**src/rtl/core_pkg.sv**
```systemverilog
// Shared types and constants for the instruction-fetch stage.
package core_pkg;

  localparam logic [31:0] INST_NOP = 32'h0000_0013;

  typedef enum logic [1:0] {
    BOOT,
    RUN,
    DRAIN
  } fetch_state_t;

  typedef struct packed {
    logic [31:0] inst;
    logic [31:0] pc;
    logic        fault;
  } fetch_entry_t;

endpackage

```
**src/rtl/core_fetch_if.sv**
```systemverilog
// Instruction-memory request/response channel between fetch (master) and memory (slave).
interface core_fetch_if;

  logic        req_valid;
  logic        req_ready;
  logic [31:0] req_addr;
  logic        rsp_valid;
  logic [31:0] rsp_data;
  logic        rsp_err;

  modport master (
    output req_valid, req_addr,
    input  req_ready, rsp_valid, rsp_data, rsp_err
  );

  modport slave (
    input  req_valid, req_addr,
    output req_ready, rsp_valid, rsp_data, rsp_err
  );

endinterface

```
**src/rtl/core_fetch_fifo.sv**
```systemverilog
// Small circular FIFO of fetched instructions; flush has priority over push.
module core_fetch_fifo
  import core_pkg::*;
#(
  parameter int DEPTH = 2
) (
  input  logic                       clk,
  input  logic                       rst_n,
  input  logic                       push,
  input  fetch_entry_t               wdata,
  input  logic                       pop,
  input  logic                       flush,
  output fetch_entry_t               head,
  output logic [$clog2(DEPTH+1)-1:0] count,
  output logic                       empty
);

  localparam int CW = $clog2(DEPTH + 1);
  localparam int PW = (DEPTH > 1) ? $clog2(DEPTH) : 1;

  fetch_entry_t    mem [DEPTH];
  logic [PW-1:0]   rd_ptr;
  logic [PW-1:0]   wr_ptr;
  logic [CW-1:0]   cnt;
  logic            do_push;
  logic            do_pop;

  function automatic logic [PW-1:0] next_ptr(input logic [PW-1:0] p);
    return (p == PW'(DEPTH - 1)) ? '0 : p + PW'(1);
  endfunction

  assign empty   = (cnt == '0);
  assign count   = cnt;
  assign head    = mem[rd_ptr];
  assign do_pop  = pop && !empty;
  assign do_push = push && ((cnt != CW'(DEPTH)) || do_pop);

  // NOTE: sequential state uses non-blocking assignments so every register samples pre-edge values.
  always_ff @(posedge clk or negedge rst_n) begin
    if (!rst_n) begin
      rd_ptr <= '0;
      wr_ptr <= '0;
      cnt    <= '0;
    end else if (flush) begin
      rd_ptr <= '0;
      wr_ptr <= '0;
      cnt    <= '0;
    end else begin
      if (do_push) wr_ptr <= next_ptr(wr_ptr);
      if (do_pop)  rd_ptr <= next_ptr(rd_ptr);
      cnt <= cnt + CW'(do_push) - CW'(do_pop);
    end
  end

  // NOTE: storage is not reset; validity is carried entirely by cnt, so stale words are never seen.
  always_ff @(posedge clk) begin
    if (do_push && !flush) mem[wr_ptr] <= wdata;
  end

endmodule

```
**src/rtl/core_fetch.sv**
```systemverilog
// Fetch stage: owns the PC, issues credit-limited in-order requests, buffers and presents instructions.
module core_fetch
  import core_pkg::*;
#(
  parameter logic [31:0] RESET_PC = 32'h0000_0000,
  parameter int          DEPTH    = 2
) (
  input  logic               clk,
  input  logic               rst_n,
  core_fetch_if.master       imem,
  input  logic               redirect,
  input  logic [31:0]        redirect_pc,
  input  logic               stall,
  output logic [31:0]        inst,
  output logic [31:0]        inst_pc,
  output logic               inst_valid,
  output logic               inst_fault
);

  localparam int CW = $clog2(DEPTH + 1);

  fetch_state_t  state, state_nxt;
  logic [31:0]   pc, pc_nxt;
  logic [31:0]   rsp_pc, rsp_pc_nxt;
  logic [31:0]   last_pc;
  logic [CW-1:0] outstanding, outstanding_nxt;
  logic [CW-1:0] drop_cnt, drop_nxt;
  logic [CW-1:0] fifo_count;
  logic [CW:0]   credit_used;
  logic          accept, rsp, push, pop, empty;
  fetch_entry_t  head, wentry;

  assign credit_used     = {1'b0, outstanding} + {1'b0, fifo_count};
  assign imem.req_valid  = (state == RUN) && (credit_used < (CW+1)'(DEPTH));
  assign imem.req_addr   = pc;

  assign accept          = imem.req_valid && imem.req_ready;
  assign rsp             = imem.rsp_valid;
  assign outstanding_nxt = outstanding + CW'(accept) - CW'(rsp);

  // rsp_pc tracks the PC of the oldest live request, so responses need no per-request PC storage.
  assign push   = rsp && !redirect && (drop_cnt == '0);
  assign pop    = !empty && !stall;
  assign wentry = '{inst: imem.rsp_data, pc: rsp_pc, fault: imem.rsp_err};

  core_fetch_fifo #(.DEPTH(DEPTH)) u_fifo (
    .clk   (clk),
    .rst_n (rst_n),
    .push  (push),
    .wdata (wentry),
    .pop   (pop),
    .flush (redirect),
    .head  (head),
    .count (fifo_count),
    .empty (empty)
  );

  // NOTE: every always_comb output gets a default first so no path leaves a latch behind.
  always_comb begin
    state_nxt  = state;
    pc_nxt     = pc;
    rsp_pc_nxt = rsp_pc;
    drop_nxt   = drop_cnt;

    if (accept)                     pc_nxt     = pc + 32'd4;
    if (push)                       rsp_pc_nxt = rsp_pc + 32'd4;
    if (rsp && (drop_cnt != '0))    drop_nxt   = drop_cnt - CW'(1);

    case (state)
      BOOT:    state_nxt = RUN;
      DRAIN:   if (drop_nxt == '0) state_nxt = RUN;
      default: state_nxt = state;
    endcase

    // In DRAIN every outstanding request is stale, so one formula covers both RUN and DRAIN.
    if (redirect) begin
      pc_nxt     = redirect_pc & ~32'd3;
      rsp_pc_nxt = redirect_pc & ~32'd3;
      drop_nxt   = outstanding_nxt;
      state_nxt  = (outstanding_nxt != '0) ? DRAIN : RUN;
    end
  end

  always_ff @(posedge clk or negedge rst_n) begin
    if (!rst_n) begin
      state       <= BOOT;
      pc          <= RESET_PC;
      rsp_pc      <= RESET_PC;
      outstanding <= '0;
      drop_cnt    <= '0;
      last_pc     <= '0;
    end else begin
      state       <= state_nxt;
      pc          <= pc_nxt;
      rsp_pc      <= rsp_pc_nxt;
      outstanding <= outstanding_nxt;
      drop_cnt    <= drop_nxt;
      if (!empty) last_pc <= head.pc;
    end
  end

  assign inst_valid = !empty;
  assign inst       = empty ? INST_NOP : head.inst;
  assign inst_pc    = empty ? last_pc  : head.pc;
  assign inst_fault = !empty && head.fault;

endmodule

```
**src/flat_wrapper.sv**
```systemverilog
// flat-port wrapper written by rule: the top's interface ports become plain ports
module core_fetch_flat import core_pkg::*;
#(
  parameter logic [31:0] RESET_PC = 32'h0000_0000,
  parameter int          DEPTH    = 2
)
  (clk, rst_n, redirect, redirect_pc, stall, inst, inst_pc, inst_valid, inst_fault, imem_req_valid, imem_req_addr, imem_req_ready, imem_rsp_valid, imem_rsp_data, imem_rsp_err);
  core_fetch_if imem_i ();
  input  logic clk;
  input  logic rst_n;
  input  logic redirect;
  input  logic [31:0] redirect_pc;
  input  logic stall;
  output logic [31:0] inst;
  output logic [31:0] inst_pc;
  output logic inst_valid;
  output logic inst_fault;
  output wire logic [$bits(imem_i.req_valid)-1:0] imem_req_valid;
  output wire logic [$bits(imem_i.req_addr)-1:0] imem_req_addr;
  input wire logic [$bits(imem_i.req_ready)-1:0] imem_req_ready;
  input wire logic [$bits(imem_i.rsp_valid)-1:0] imem_rsp_valid;
  input wire logic [$bits(imem_i.rsp_data)-1:0] imem_rsp_data;
  input wire logic [$bits(imem_i.rsp_err)-1:0] imem_rsp_err;
  assign imem_req_valid = imem_i.req_valid;
  assign imem_req_addr = imem_i.req_addr;
  assign imem_i.req_ready = imem_req_ready;
  assign imem_i.rsp_valid = imem_rsp_valid;
  assign imem_i.rsp_data = imem_rsp_data;
  assign imem_i.rsp_err = imem_rsp_err;
  core_fetch #(.RESET_PC(RESET_PC), .DEPTH(DEPTH)) u_core (.clk(clk), .rst_n(rst_n), .imem(imem_i), .redirect(redirect), .redirect_pc(redirect_pc), .stall(stall), .inst(inst), .inst_pc(inst_pc), .inst_valid(inst_valid), .inst_fault(inst_fault));
endmodule
```
**config.mk**
```make
export PLATFORM = asap7
export DESIGN_NAME = core_fetch_flat
export DESIGN_NICKNAME = d
export VERILOG_FILES = /design/src/rtl/core_pkg.sv /design/src/rtl/core_fetch_if.sv /design/src/rtl/core_fetch_fifo.sv /design/src/rtl/core_fetch.sv /design/src/flat_wrapper.sv
export SDC_FILE = /design/constraint.sdc
export NUM_CORES = 1
export LEC_CHECK = 0
export BUFFER_PORTS_ARGS = -buffer_cell BUFx2_ASAP7_75t_R
export CAP_MARGIN = 25
export CELL_PAD_IN_SITES_DETAIL_PLACEMENT = 0
export CELL_PAD_IN_SITES_GLOBAL_PLACEMENT = 1
export CORE_MARGIN = 2.5
export CORE_UTILIZATION = 45
export CORNER = TC
export CTS_CLUSTER_DIAMETER = 50
export CTS_CLUSTER_SIZE = 12
export DETAILED_ROUTE_END_ITERATION = 16
export PLACE_DENSITY_LB_ADDON = 0.2
export SLEW_MARGIN = 20
export SYNTH_ARGS = -nofsm -noshare
export SYNTH_HDL_FRONTEND = slang
export SYNTH_HIERARCHICAL = 1
export SYNTH_MINIMUM_KEEP_SIZE = 0
export SYNTH_SLANG_ARGS = --single-unit
```
**constraint.sdc**
```tcl
# times in ps, capacitances in fF
create_clock -name clk -period 870 [get_ports clk]
set_clock_uncertainty 10 [all_clocks]
set_input_delay 87 -clock clk [delete_from_list [all_inputs] [get_ports clk]]
set_output_delay 87 -clock clk [all_outputs]
set_load 5 [all_outputs]
```
Yosys cells after proc, flatten, opt, wreduce, memory -nomap -nowiden
Memories as Yosys holds them, arrays and structs flattened. Cells that the tools add are included. Widths: inputs -> output; s select.

Reduce and logical (&&, ||, !) cells: 26. Equality and inequality tests: 4. Mux-type cells: 21. Magnitude comparators: 1. Add/subtract/negate cells: 10.

Operators by type and width (number): $mux 32 (6); $add 32x3->32 const B (2); $mux 2 (6); $reduce_bool 2->1 (6); $logic_and 1x1->1 (10); $logic_not 2->1 (4); $mux 1 (8); $add 2x1->2 (2); $pmux 2 s2 (1); $sub 2x1->2 (2); $add 2x2->3 (1); $logic_not 1->1 (3); $lt 3x2->1 const B (1); $ne 3x2->1 const B (1); $reduce_bool 3->1 (1); $add 1x1->1 const B (2); $eq 2x1->1 const B (1); $eq 2x2->1 const B (1); $ne 2x2->1 const B (1); $reduce_and 2->1 (1); $sub 2x1->2 const B (1); $logic_or 1x1->1 (1).

Input port bits: 71. Memories: 1. Bits in writable memories: 130. Flip-flop bits (word level): 106.

Memories: u_core.u_fifo.mem (words 2, bits a word 65, read ports 1, clocked after memory_dff 0, write ports 1, RTL line core_fetch_fifo.sv:21) `fetch_entry_t mem [DEPTH];`.

Logic depth before layout (Yosys ltp)
Gate-level depths: netlist of run 1.

Word-level depth: 9. Depth in mapped cells: 10.

Modules after synthesis
Netlist of run 1, hierarchy kept.

Modules (own cells, without submodules): core_fetch_fifo (cells each 745, area each 90.338 µm², instances 1, seq. area each 39.424 µm²); core_fetch (cells each 594, area each 84.783 µm², instances 1, seq. area each 37.150 µm²).

Least setup slack after synthesis of run 1
OpenSTA, ideal clock, no wires.

Path type: in2reg. Start point: in imem_rsp_valid. End point: mem u_core/u_fifo/mem[1][44] in the netlist's numbering. Buffers on the path: 4. Library setup time: 17.4 ps. Stages: 10. Slack: 488.8 ps. Arrival time: 353.8 ps. Path through: BUFx2 NAND3x1 BUFx2 NOR2x1 INVx1 AO31x2 BUFx4f BUFx2 OR4x1 OA21x2.

Cells in the longest elaborated chain, start to end: 6.

RTL lines: from (decl) (RTL line flat_wrapper.sv:21) `input wire logic [$bits(imem_i.rsp_valid)-1:0] imem_rsp_valid;`; $logic_and 1x1->1 (2 in a row) (RTL line core_fetch.sv:42) `assign push = rsp && !redirect && (drop_cnt == '0);`; named net u_core.push (RTL line core_fetch.sv:30) `logic accept, rsp, push, pop, empty;`; $logic_and 1x1->1 (RTL line core_fetch_fifo.sv:36) `assign do_push = push && ((cnt != CW'(DEPTH)) || do_pop);`; $logic_and 1x1->1 (RTL line core_fetch_fifo.sv:57) `if (do_push && !flush) mem[wr_ptr] <= wdata;`; $mux 1 (RTL line core_fetch_fifo.sv:57); $mux 1 (implied by the code) (RTL line core_fetch_fifo.sv:57); to (decl) (RTL line core_fetch_fifo.sv:21).

The timed path passes the listed nets, and every way through them passes these cells.

Final worst setup path of run 1
Start point: reg u_core.u_fifo.cnt[0], in the netlist u_core/u_fifo/count[0]. End point: out inst_pc[4].

Cells in the longest elaborated chain, start to end: 2.

RTL lines: from (decl) (RTL line core_fetch_fifo.sv:24) `logic [CW-1:0] cnt;`; from (signal assigned) (RTL line core_fetch_fifo.sv:51) `cnt <= cnt + CW'(do_push) - CW'(do_pop);`; $logic_not 2->1 (RTL line core_fetch_fifo.sv:32) `assign empty = (cnt == '0);`; named net u_core.empty (RTL line core_fetch.sv:30); $mux 32 (RTL line core_fetch.sv:104) `assign inst_pc = empty ? last_pc : head.pc;`; to (decl) (RTL line flat_wrapper.sv:15) `output logic [31:0] inst_pc;`.

The timed path passes the listed nets, and every way through them passes these cells.

==> metrics.md, run 1 <==
| Metric | Value |
|---|---|
| Placed inst area | `190 um2` |
| Fin crit share | `66.0%` |
| Overall die width | `24.7 um` |
| Post-Syn Area | `175 um2` |
| Class of the worst hold path | `input port to asynchronous set/reset pin` |
| Final setup viols | `0` |
| Initial DRC count | `203` |
| Commonest cells in the synthesized netlist | `INVx1 (209), OA21x2 (169), DFFHQNx1 (130)` |
| Power Density | `6310 nW/um2` |
| Setup bufs post-CTS | `0` |
| Clock latency on the worst-skew pair | `98 ps` |
| Synth area leader | `DFFASRHQNx1` |
| Sequential share of power | `45.1%` |
| Hold slack | `5.51 ps` |
| Cells after synthesis | `1339` |
| Share of layout cells above drive strength 1 | `34.9%` |
| YS warnings | `34` |
| Final Slew Violations | `0` |
| Comb power frac | `38.0%` |
| TritonCTS clock tree | `built` |
| Post-CTS Resized | `0` |
| Synth async-reset ratio | `44.0%` |
| Power Total | `1240 uW` |
| Worst Max-Slew Pin Slew | `243 ps` |
| DR pass1 iterations | `4` |
| Worst Setup Path Type | `register to output port` |
| Antenna Cells | `0` |
| Total gr overflow | `0` |
| Most common cell in the synthesized netlist | `INVx1` |
| Max-cap viol count | `0` |
| Vias in the first global route | `10900` |
| Worst path required time | `773 ps` |
| Largest fanout on the critical path | `65` |
| Vias per cell | `7.17` |
| Crit. End Element | `output port` |
| CORE AREA | `382 um2` |
| Remaining antenna violation count | `0` |
| Root Driver | `BUFx4` |
| FMAX | `1740 MHz` |
| Largest net degree at the start of global routing | `97` |
| RR Startpoint | `u_core/drop_cnt[0]$_DFF_PN0_` |
| Clock network power share | `16.9%` |
| Area contributors post-synth | `DFFASRHQNx1 (22%), DFFHQNx1 (22%), OA21x2 (9.8%)` |
| Netlist cell types | `44` |
| R2R depth | `6` |
| Avg Inst Size Synth | `0.131 um2` |
| Leakage | `0.149 uW` |
| Internal | `821 uW` |
| Fin crit period | `574 ps` |
| Finished Cell Area | `196 um2` |
| Worst reg2reg setup slack | `369 ps` |
| Hold_buf cts | `9` |
| First-pass GRT wire length | `6190 um` |
| I/O Buffers | `165` |
| # IOs | `170` |
| Rows | `72` |
| Clock Pin Slew Worst Setup and Hold Paths | `17 ps` |
| Die Area | `611 um2` |
| Yosys top cell area share | `22.1%` |
| Via Count | `12400` |
| Clock tree sinks | `232` |
| Inserted Clock Buffers | `23` |
| CTS Buffer Depth | `3` |
| Switching power | `415 uW` |
| CP startpoint kind | `register` |
| H-tree levels | `1` |
| Last element of the critical path | `inst_pc[4]` |
| Initial core utilization | `45.8%` |
| Setup TNS | `0 ps` |
| RSZ-0062 raised after global routing | `false` |
| GRT Overall Usage | `7.75%` |
| CP arrival | `477 ps` |
| GPL Wtd Cong | `0.544` |
| Slew HR | `24.0%` |
| Synthesis-stage register bit count | `232` |
| Endpoints failing hold | `0` |
| Syn-to-layout area delta | `11.8%` |
| Worst setup startpoint | `u_core/u_fifo/count[0]$_DFF_PN0_` |
| VDD IR max | `1680 uV` |
| Dpl hpwl | `2710 um` |
| Chip Height | `24.7 um` |
| Main synth FF type | `DFFHQNx1` |
| Avg WL per Cell | `2.39 um` |
| Status | `completed` |
| # DRC | `0` |
| Drt total wl | `4120 um` |
| RR Endpoint | `u_core/u_fifo/mem[1][11]$_DFFE_PP_` |
| Seq/Total Area, Yosys | `43.7%` |
| Sw Share | `33.6%` |
| Net count, final | `1637` |
registers in the layout, indices dropped and copies added, names as in the netlist, 2 cells and up:
name                  cells
u_core/state              2
u_core/imem.req_addr     30
u_core/u_fifo/mem       130
u_core/outstanding        2
u_core/drop_cnt           2
u_core/rsp_pc            30
u_core/u_fifo/count       2
u_core/last_pc           32
per-layer routing:
layer / track usage, % / routed length (um) / up-vias
M7: 0 / 0 / -
M6: 0 / 0 / 0
M5: 1.49 / 102 / 0
M4: 3.37 / 444 / 87
M3: 14.4 / 1820 / 596
M2: 18.7 / 1760 / 6868
M1: - / - / 4803
cell type report:
class	count	area, um2
Sequential cell	232	76.6
Inverter	211	9.30
Clock inverter	2	0.394
Timing Repair Buffer	192	14.3
Fill cell	2106	186
Multi-Input combinational cell	798	81.5
Tie cell	108	4.72
Tap cell	144	4.20
Clock buffer	37	4.83
cell families after synthesis:
kind of cell    Yosys count  share of synthesized area [%]
buf+inv                 306                           9.67
flops                   232                           43.7
xor+xnor                 42                           3.85
simple gates            428                           22.7
other cells               3                         0.0749
compound gates          328                           19.9
worst min-delay path by stage:
stage	from	end	slack, ps	depth (start not counted)
finish	rst_n	u_core/last_pc[1]$_DFF_PN0_	6	2
global route	rst_n	u_core/last_pc[4]$_DFF_PN0_	1	2
CTS	redirect_pc[21]	u_core/imem.req_addr[21]$_DFFE_PN0P_	0.1	3
detailed placement	u_core/last_pc[28]$_DFF_PN0_	u_core/last_pc[28]$_DFF_PN0_	45	1
global placement	u_core/last_pc[4]$_DFF_PN0_	u_core/last_pc[4]$_DFF_PN0_	44	1
floorplan	rst_n	u_core/drop_cnt[0]$_DFF_PN0_	56	0
power by group through the flow:
stage          Sequential (uW)  Combinational [uW]  Clock (uW)
6_report                   557                 470         209
5_1_grt                    563                 496         222
4_1_cts                    558                 474         212
3_5_place_dp               569                 471           0
3_3_place_gp               567                 469           0
2_1_floorplan              562                 395           0
layout by cell type (no fill, tap or decap), types with 13 or more instances in the layout:
master and n:
DFFASRHQNx1 102, INVx1 208, OR2x2 15, AO21x2 13, BUFx2 191, AND3x1 78
AND2x2 57, OAI21x1 29, OR3x1 31, DFFHQNx1 130, OR4x1 93, TIEHIx1 102
BUFx3 13, BUFx8 20, XNOR2x2 39, OA21x2 169, NAND2x1 114, AO21x1 84
critical path: stages (launching register included):
cell	delay, ps
DFFASRHQNx1	86
AND2x2	35
BUFx3	87
INVx1	23
BUFx3	51
NAND2x1	32
OAI21x1	17
BUFx2	33
metrics by stage:
stage / setup slack [ps] / utilization (%) / std cells
after floorplan: 489 / - / 1444
after global placement: 336 / 49.6 / 1671
after detailed placement: 331 / 49.6 / 1671
after CTS: 287 / 51.2 / 1719
after global routing: 267 / 51.2 / 1724
final: 296 / 51.2 / 1724
Power figures use the tool's default switching activity.
==> run 2, diff against run 1 <==
==> constraint.sdc (replaced) <==
# times in ps, capacitances in fF
create_clock -name clk -period 558 [get_ports clk]
set_clock_uncertainty 10 [all_clocks]
set_input_delay 55.8 -clock clk [delete_from_list [all_inputs] [get_ports clk]]
set_output_delay 55.8 -clock clk [all_outputs]
set_load 5 [all_outputs]
==> run 2 against run 1 <==
Sequential power increased by 56%. Total power increased by 58%. Critical path depth unchanged. Non-clock buffer count increased by 128. Clock-buffer cell count increased by 2. Clock power increased by 57%. Wire length increased by 2.4%. Register-to-register slack got worse by 220 ps. Global-route usage increased by 0.23 points. Via count increased by 4.1%. Combinational power increased by 60%. Flip-flop and latch count unchanged. Largest cell class unchanged.
==> metrics.md, run 2 (synthesis results as in run 1) <==
| Metric | Value |
|---|---|
| Status | `completed` |
| Largest net degree at the start of global routing | `125 (+29%)` |
| Max-cap viol count | `0 (unchanged)` |
| RSZ-0062 raised after global routing | `false` |
| Rows | `72 (unchanged)` |
| Clock Pin Slew Worst Setup and Hold Paths | `18 ps (about the same)` |
| Multi-input logic area | `81.5 um2 (unchanged)` |
| Filler Cell Count | `2176 (+3.3%)` |
| I/O Buffers | `165 (unchanged)` |
| Hold slack | `5.36 ps (-0.148 ps)` |
| Worst Max-Slew Pin Slew | `236 ps (-6.98 ps)` |
| Total gr overflow | `0 (unchanged)` |
| Post-CTS Resized | `0 (unchanged)` |
| Largest fanout on the critical path | `65 (unchanged)` |
| Setup TNS | `0 ps (unchanged)` |
| Power Density | `9460 nW/um2 (+50%)` |
| Initial core utilization | `45.8% (unchanged)` |
| CTS Buffer Depth | `3 (unchanged)` |
| Gr busiest metal | `M2` |
| Final Slew Violations | `0 (unchanged)` |
| Clock latency on the worst-skew pair | `96 ps (about the same)` |
| Fin crit period | `492 ps` |
| Endpoints failing hold | `0 (unchanged)` |
| M2 usage | `18.5% (-0.15 points)` |
| Placed inst area | `190 um2 (+0.31%)` |
| Routed wl M4 | `486 um (+9.5%)` |
| Largest reg by FF count | `u_core/u_fifo/mem` |
| Max reg flops | `130 (unchanged)` |
| CP Cell Sequence | `AND2x2 > BUFx6f > INVx1 > BUFx3 > NAND2x1 > OAI21x1 > BUFx2` |
| Share of layout cells above drive strength 1 | `39.8% (+4.9 points)` |
| Net count, final | `1765 (+7.8%)` |
| CORE AREA | `382 um2 (unchanged)` |
| GRT Overall Usage | `7.98% (+0.23 points)` |
| Root Driver | `BUFx4` |
| Antenna Cells | `0 (unchanged)` |
| Avg WL per Cell | `2.28 um (-4.7%)` |
| Overall die width | `24.7 um (unchanged)` |
| Leakage | `0.160 uW (+7.0%)` |
| Slew HR | `26.2% (+2.2 points)` |
| VDD IR max | `2600 uV (+55%)` |
| Initial DRC count | `298 (+47%)` |
| CP max stage cell | `DFFASRHQNx1` |
| First-pass GRT wire length | `6450 um (+4.2%)` |
| Most common cell after layout, fill and taps aside | `BUFx2` |
| Die Area | `611 um2 (unchanged)` |
| M3 WL | `1910 um (+5.2%)` |
| Clock tree sinks | `232 (unchanged)` |
| Core Util, Final | `53.9% (+2.6 points)` |
| Crit. End Element | `output port` |
| Reg area | `76.6 um2 (unchanged)` |
| Vias per cell | `6.94 (-3.2%)` |
| TritonCTS clock tree | `built` |
| Inserted Clock Buffers | `23 (unchanged)` |
| FMAX | `2030 MHz` |
| WP buf/inv | `4 (unchanged)` |
| Syn-to-layout area delta | `17.6%` |
| Via Count | `12900 (+4.1%)` |
| CP arrival | `426 ps (-51 ps)` |
| Max stage delay on crit path | `87 ps (about the same)` |
| Worst Setup Path Type | `register to output port` |
| Worst path required time | `492 ps (-281 ps)` |
| Dpl hpwl | `2710 um (-0.11%)` |
| Remaining antenna violation count | `0 (unchanged)` |
| CP delay by family, top | `buffers and inverters` |
| Most frequent cells in the layout | `BUFx2 (315), INVx1 (208), OA21x2 (169)` |
| Pre-CTS setup slack | `156 ps (-176 ps)` |
| GR Layer Usage M4 | `3.68% (+0.31 points)` |
| GPL Wtd Cong | `0.548 (+0.66%)` |
| H-tree levels | `1 (unchanged)` |
| Regs by FF count | `u_core/u_fifo/mem x130, u_core/last_pc x32` |
| CP startpoint kind | `register` |
| # IOs | `170 (unchanged)` |
| Finished Cell Area | `206 um2 (+5.1%)` |
| Chip Height | `24.7 um (unchanged)` |
| Final worst setup slack | `65.7 ps (-230 ps)` |
| DR pass1 iterations | `4 (unchanged)` |
| Final setup viols | `0 (unchanged)` |
| Fin crit share | `88.2%` |
| Drt total wl | `4220 um (+2.4%)` |
| M2 wire length | `1730 um (-1.6%)` |
| # DRC | `0 (unchanged)` |
| Vias in the first global route | `11600 (+6.6%)` |
| Class of the worst hold path | `input port to register` |
| GR Util M3 | `15.5% (+1.0 points)` |
-- run 2: cell count changes in the layout (fill, tap and decap cells not counted), sizes merged --
| cell | previous run | this run |
|---|---|---|
| BUF | 229 | 359 |
| INV | 212 | 211 |
-- run 2: area by class of cell --
| class | instances | share of cell area [%] |
|---|---|---|
| sequential | 232 | 37.2 |
| inverter | 211 | 4.52 |
| timing repair buffer | 320 | 11.8 |
| clock buffer | 39 | 2.41 |
| clock inverter | 1 | 0.156 |
| multi-input combinational | 798 | 39.6 |
| tap | 144 | 2.04 |
| tie | 108 | 2.29 |
-- run 2: timing repair --
item                                   in CTS  in global routing
setup buffers                               0                  0
hold buffers                              131                  5
endpoints found under the hold margin     177                  5
-- run 2: final timing paths --
path | start | to | slack (ps) | cells past startpoint
setup reg to reg | u_core/u_fifo/count[1]$_DFF_PN0_ | u_core/imem.req_addr[30]$_DFFE_PN0P_ | 147 | 7
hold / removal | redirect_pc[19] | u_core/imem.req_addr[19]$_DFFE_PN0P_ | 5 | 5
min in group asynchronous | rst_n | u_core/last_pc[1]$_DFF_PN0_ | 21 | 5
setup / recovery | u_core/u_fifo/count[0]$_DFF_PN0_ | inst_pc[28] | 66 | 7
hold reg to reg | u_core/last_pc[28]$_DFF_PN0_ | u_core/last_pc[28]$_DFF_PN0_ | 45 | 1
max in group asynchronous | rst_n | u_core/last_pc[30]$_DFF_PN0_ | 451 | 6
-- run 2: power breakdown --
group / internal (uW) / total (uW) / switching (uW)
combinational: 365 / 750 / 385
clock: 160 / 329 / 169
sequential: 771 / 869 / 98.1
-- run 2: worst reg2reg max path, delay by kind of cell, from the launching register on --
kind            cells  stage delay [ps]
compound gates      2               52
buf+inv             2              100
flops               1               80
simple gates        3              161
-- run 2: per-layer routing --
| metal | up-vias | part of all wire, % |
|---|---|---|
| M1 | 5060 | - |
| M2 | 7095 | 41 |
| M3 | 617 | 45 |
| M4 | 86 | 12 |
| M5 | 0 | 2.2 |
| M6 | 0 | 0 |
| M7 | - | 0 |
-- run 2: through the flow --
step                instances  power [uW]
floorplan                1444        1490
global placement         1675        1620
CTS                      1846        1960
finish                   1853        1950
detailed placement       1675        1620
global route             1853        2020
==> run 3, diff against run 2 <==
==> constraint.sdc (replaced) <==
# times in ps, capacitances in fF
create_clock -name clk -period 558 [get_ports clk]
set_clock_uncertainty 10 [all_clocks]
set_input_delay 111.6 -clock clk [delete_from_list [all_inputs] [get_ports clk]]
set_output_delay 111.6 -clock clk [all_outputs]
set_load 5 [all_outputs]
==> run 3 against run 2 <==
Critical path depth down 2. Combinational power down 2%. First-iteration DRC count is 17% lower. Critical path type unchanged. Critical endpoint is now imem_req_valid. Highest routed layer unchanged.
==> metrics.md, run 3 (synthesis results as in run 1) <==
| Metric | Value |
|---|---|
| Share of layout cells above drive strength 1 | `34.7% (-5.2 points)` |
| CTS Buffer Depth | `3 (unchanged)` |
| Root Driver | `BUFx4` |
| Fin crit period | `515 ps (+22.9 ps)` |
| RSZ-0062 raised after global routing | `false` |
| Total gr overflow | `0 (unchanged)` |
| Class of the worst hold path | `input port to asynchronous set/reset pin` |
| Overall die width | `24.7 um (unchanged)` |
| Internal | `1280 uW (-1.0%)` |
| Clock network power share | `16.8% (about the same)` |
| Vias in the first global route | `10900 (-6.4%)` |
| Endpoints failing hold | `0 (unchanged)` |
| Max-cap viol count | `0 (unchanged)` |
| Post-CTS Resized | `0 (unchanged)` |
| Via Count | `12300 (-4.5%)` |
| Most common cell after layout, fill and taps aside | `INVx1` |
| Largest reg by FF count | `u_core/u_fifo/mem` |
| # DRC | `0 (unchanged)` |
| Comb power frac | `38.1% (-0.4 points)` |
| CP arrival | `394 ps (-33 ps)` |
| Setup TNS | `0 ps (unchanged)` |
| H-tree levels | `1 (unchanged)` |
| VDD IR max | `2440 uV (-6.5%)` |
| Initial DRC count | `248 (-17%)` |
| Sequential share of power | `45.1% (+0.5 points)` |
| TritonCTS clock tree | `built` |
| # IOs | `170 (unchanged)` |
| Inserted Clock Buffers | `23 (unchanged)` |
| CP startpoint kind | `register` |
| Worst Setup Path Type | `register to output port` |
| Syn-to-layout area delta | `11.8%` |
| Clock latency on the worst-skew pair | `97 ps (about the same)` |
| Crit. End Element | `output port` |
| FMAX | `1940 MHz (-4.4%)` |
| I/O Buffers | `165 (unchanged)` |
| Clock tree sinks | `232 (unchanged)` |
| First-pass GRT wire length | `6220 um (-3.5%)` |
| Worst setup startpoint | `u_core/u_fifo/count[1]$_DFF_PN0_` |
| CORE AREA | `382 um2 (unchanged)` |
| Status | `completed` |
| Antenna Cells | `0 (unchanged)` |
| Leakage | `0.150 uW (-6.0%)` |
| Hold_buf cts | `0 (-100%)` |
| Filler Cell Count | `2195 (+0.87%)` |
| Avg WL per Cell | `2.41 um (+5.9%)` |
| Regs by FF count | `u_core/u_fifo/mem x130, u_core/last_pc x32` |
| Net count, final | `1631 (-7.6%)` |
| Largest net degree at the start of global routing | `126 (+0.80%)` |
| Drt total wl | `4150 um (-1.8%)` |
| Setup bufs post-CTS | `0 (unchanged)` |
| Most frequent cells in the layout | `INVx1 (208), BUFx2 (178), OA21x2 (169)` |
| Max reg flops | `130 (unchanged)` |
| Initial core utilization | `45.8% (unchanged)` |
| Hold slack | `24.6 ps (+19.3 ps)` |
| Chip Height | `24.7 um (unchanged)` |
| GRT Overall Usage | `7.78% (-0.21 points)` |
| Multi-input logic area | `81.5 um2 (unchanged)` |
| Switching power | `647 uW (-0.84%)` |
| Power Total | `1930 uW (-0.97%)` |
| R2R depth | `7 (unchanged)` |
| Largest fanout on the critical path | `22 (-66%)` |
| Vias per cell | `7.15 (+3.0%)` |
| Rows | `72 (unchanged)` |
| Fin crit share | `92.3% (+4.1 points)` |
| Power Density | `9860 nW/um2 (+4.2%)` |
| Reg area | `76.6 um2 (unchanged)` |
| Sw Share | `33.5% (+0.046 points)` |
| Dpl hpwl | `2780 um (+2.8%)` |
| DR pass1 iterations | `4 (unchanged)` |
| Final setup viols | `0 (unchanged)` |
| Remaining antenna violation count | `0 (unchanged)` |
| Worst Max-Slew Pin Slew | `207 ps (-28.7 ps)` |
| RR Startpoint | `u_core/u_fifo/count[0]$_DFF_PN0_` |
| Worst path required time | `436 ps (-56 ps)` |
| GPL Wtd Cong | `0.550 (+0.47%)` |
| Die Area | `611 um2 (unchanged)` |
| Final Slew Violations | `0 (unchanged)` |
| Slew HR | `35.2% (+9.0 points)` |
| Clock Pin Slew Worst Setup and Hold Paths | `18 ps (about the same)` |
==> run 3: changes by cell type in the layout (fill, tap and decap cells not counted) <==
| cell | delta |
|---|---|
| BUFx2 | -137 |
| BUFx12f | -2 |
| BUFx3 | +4 |
==> run 3: per-layer routing <==
layer  routed length (um)  GRT usage, %  up-vias
M5                    104          1.35        0
M7                      0             0        -
M4                    490          3.83      101
M6                      0             0        0
M3                   1840          14.4      616
M1                      -             -     4791
M2                   1710          18.6     6770
==> run 3: worst max-delay path: stages, from the launching register on <==
cell         delay, ps
DFFASRHQNx1         80
INVx2               22
OR2x2               27
AO211x2             31
INVx1               79
BUFx2               54
==> run 3: layout make-up <==
| cell class | instances | share of cell area [%] |
|---|---|---|
| tie | 108 | 2.41 |
| sequential | 232 | 39.1 |
| inverter | 211 | 4.75 |
| clock inverter | 1 | 0.164 |
| clock buffer | 38 | 2.50 |
| tap | 144 | 2.15 |
| multi-input combinational | 798 | 41.6 |
| timing repair buffer | 186 | 7.28 |
==> run 3: path summary, 6_finish.rpt <==
path / endpoint / slack, ps
min reg2reg: u_core/last_pc[4]$_DFF_PN0_ / 44
min in group clk: u_core/imem.req_addr[6]$_DFFE_PN0P_ / 25
max reg2reg: u_core/u_fifo/mem[1][24]$_DFFE_PP_ / 89
min: u_core/last_pc[1]$_DFF_PN0_ / 25
max: imem_req_valid / 43
max in group asynchronous: u_core/rsp_pc[29]$_DFFE_PN0P_ / 379
==> run 3: power by group through the flow <==
stage                     clock, uW  combinational (uW)  sequential, uW
after floorplan                   0                 616             876
after global placement            0                 735             885
after detailed placement          0                 738             887
after CTS                       330                 742             870
after global routing            345                 775             879
final                           325                 735             869
==> run 3: metrics by stage <==
step	utilization [%]	cells	instance area [um2]	worst slack (ps)
6_report	51.2	1718	196	42.8
2_1_floorplan	-	1444	180	152
3_5_place_dp	49.9	1679	191	81.4
5_1_grt	51.2	1718	196	25.7
3_3_place_gp	49.9	1679	191	85.3
4_1_cts	51.2	1718	196	41.6
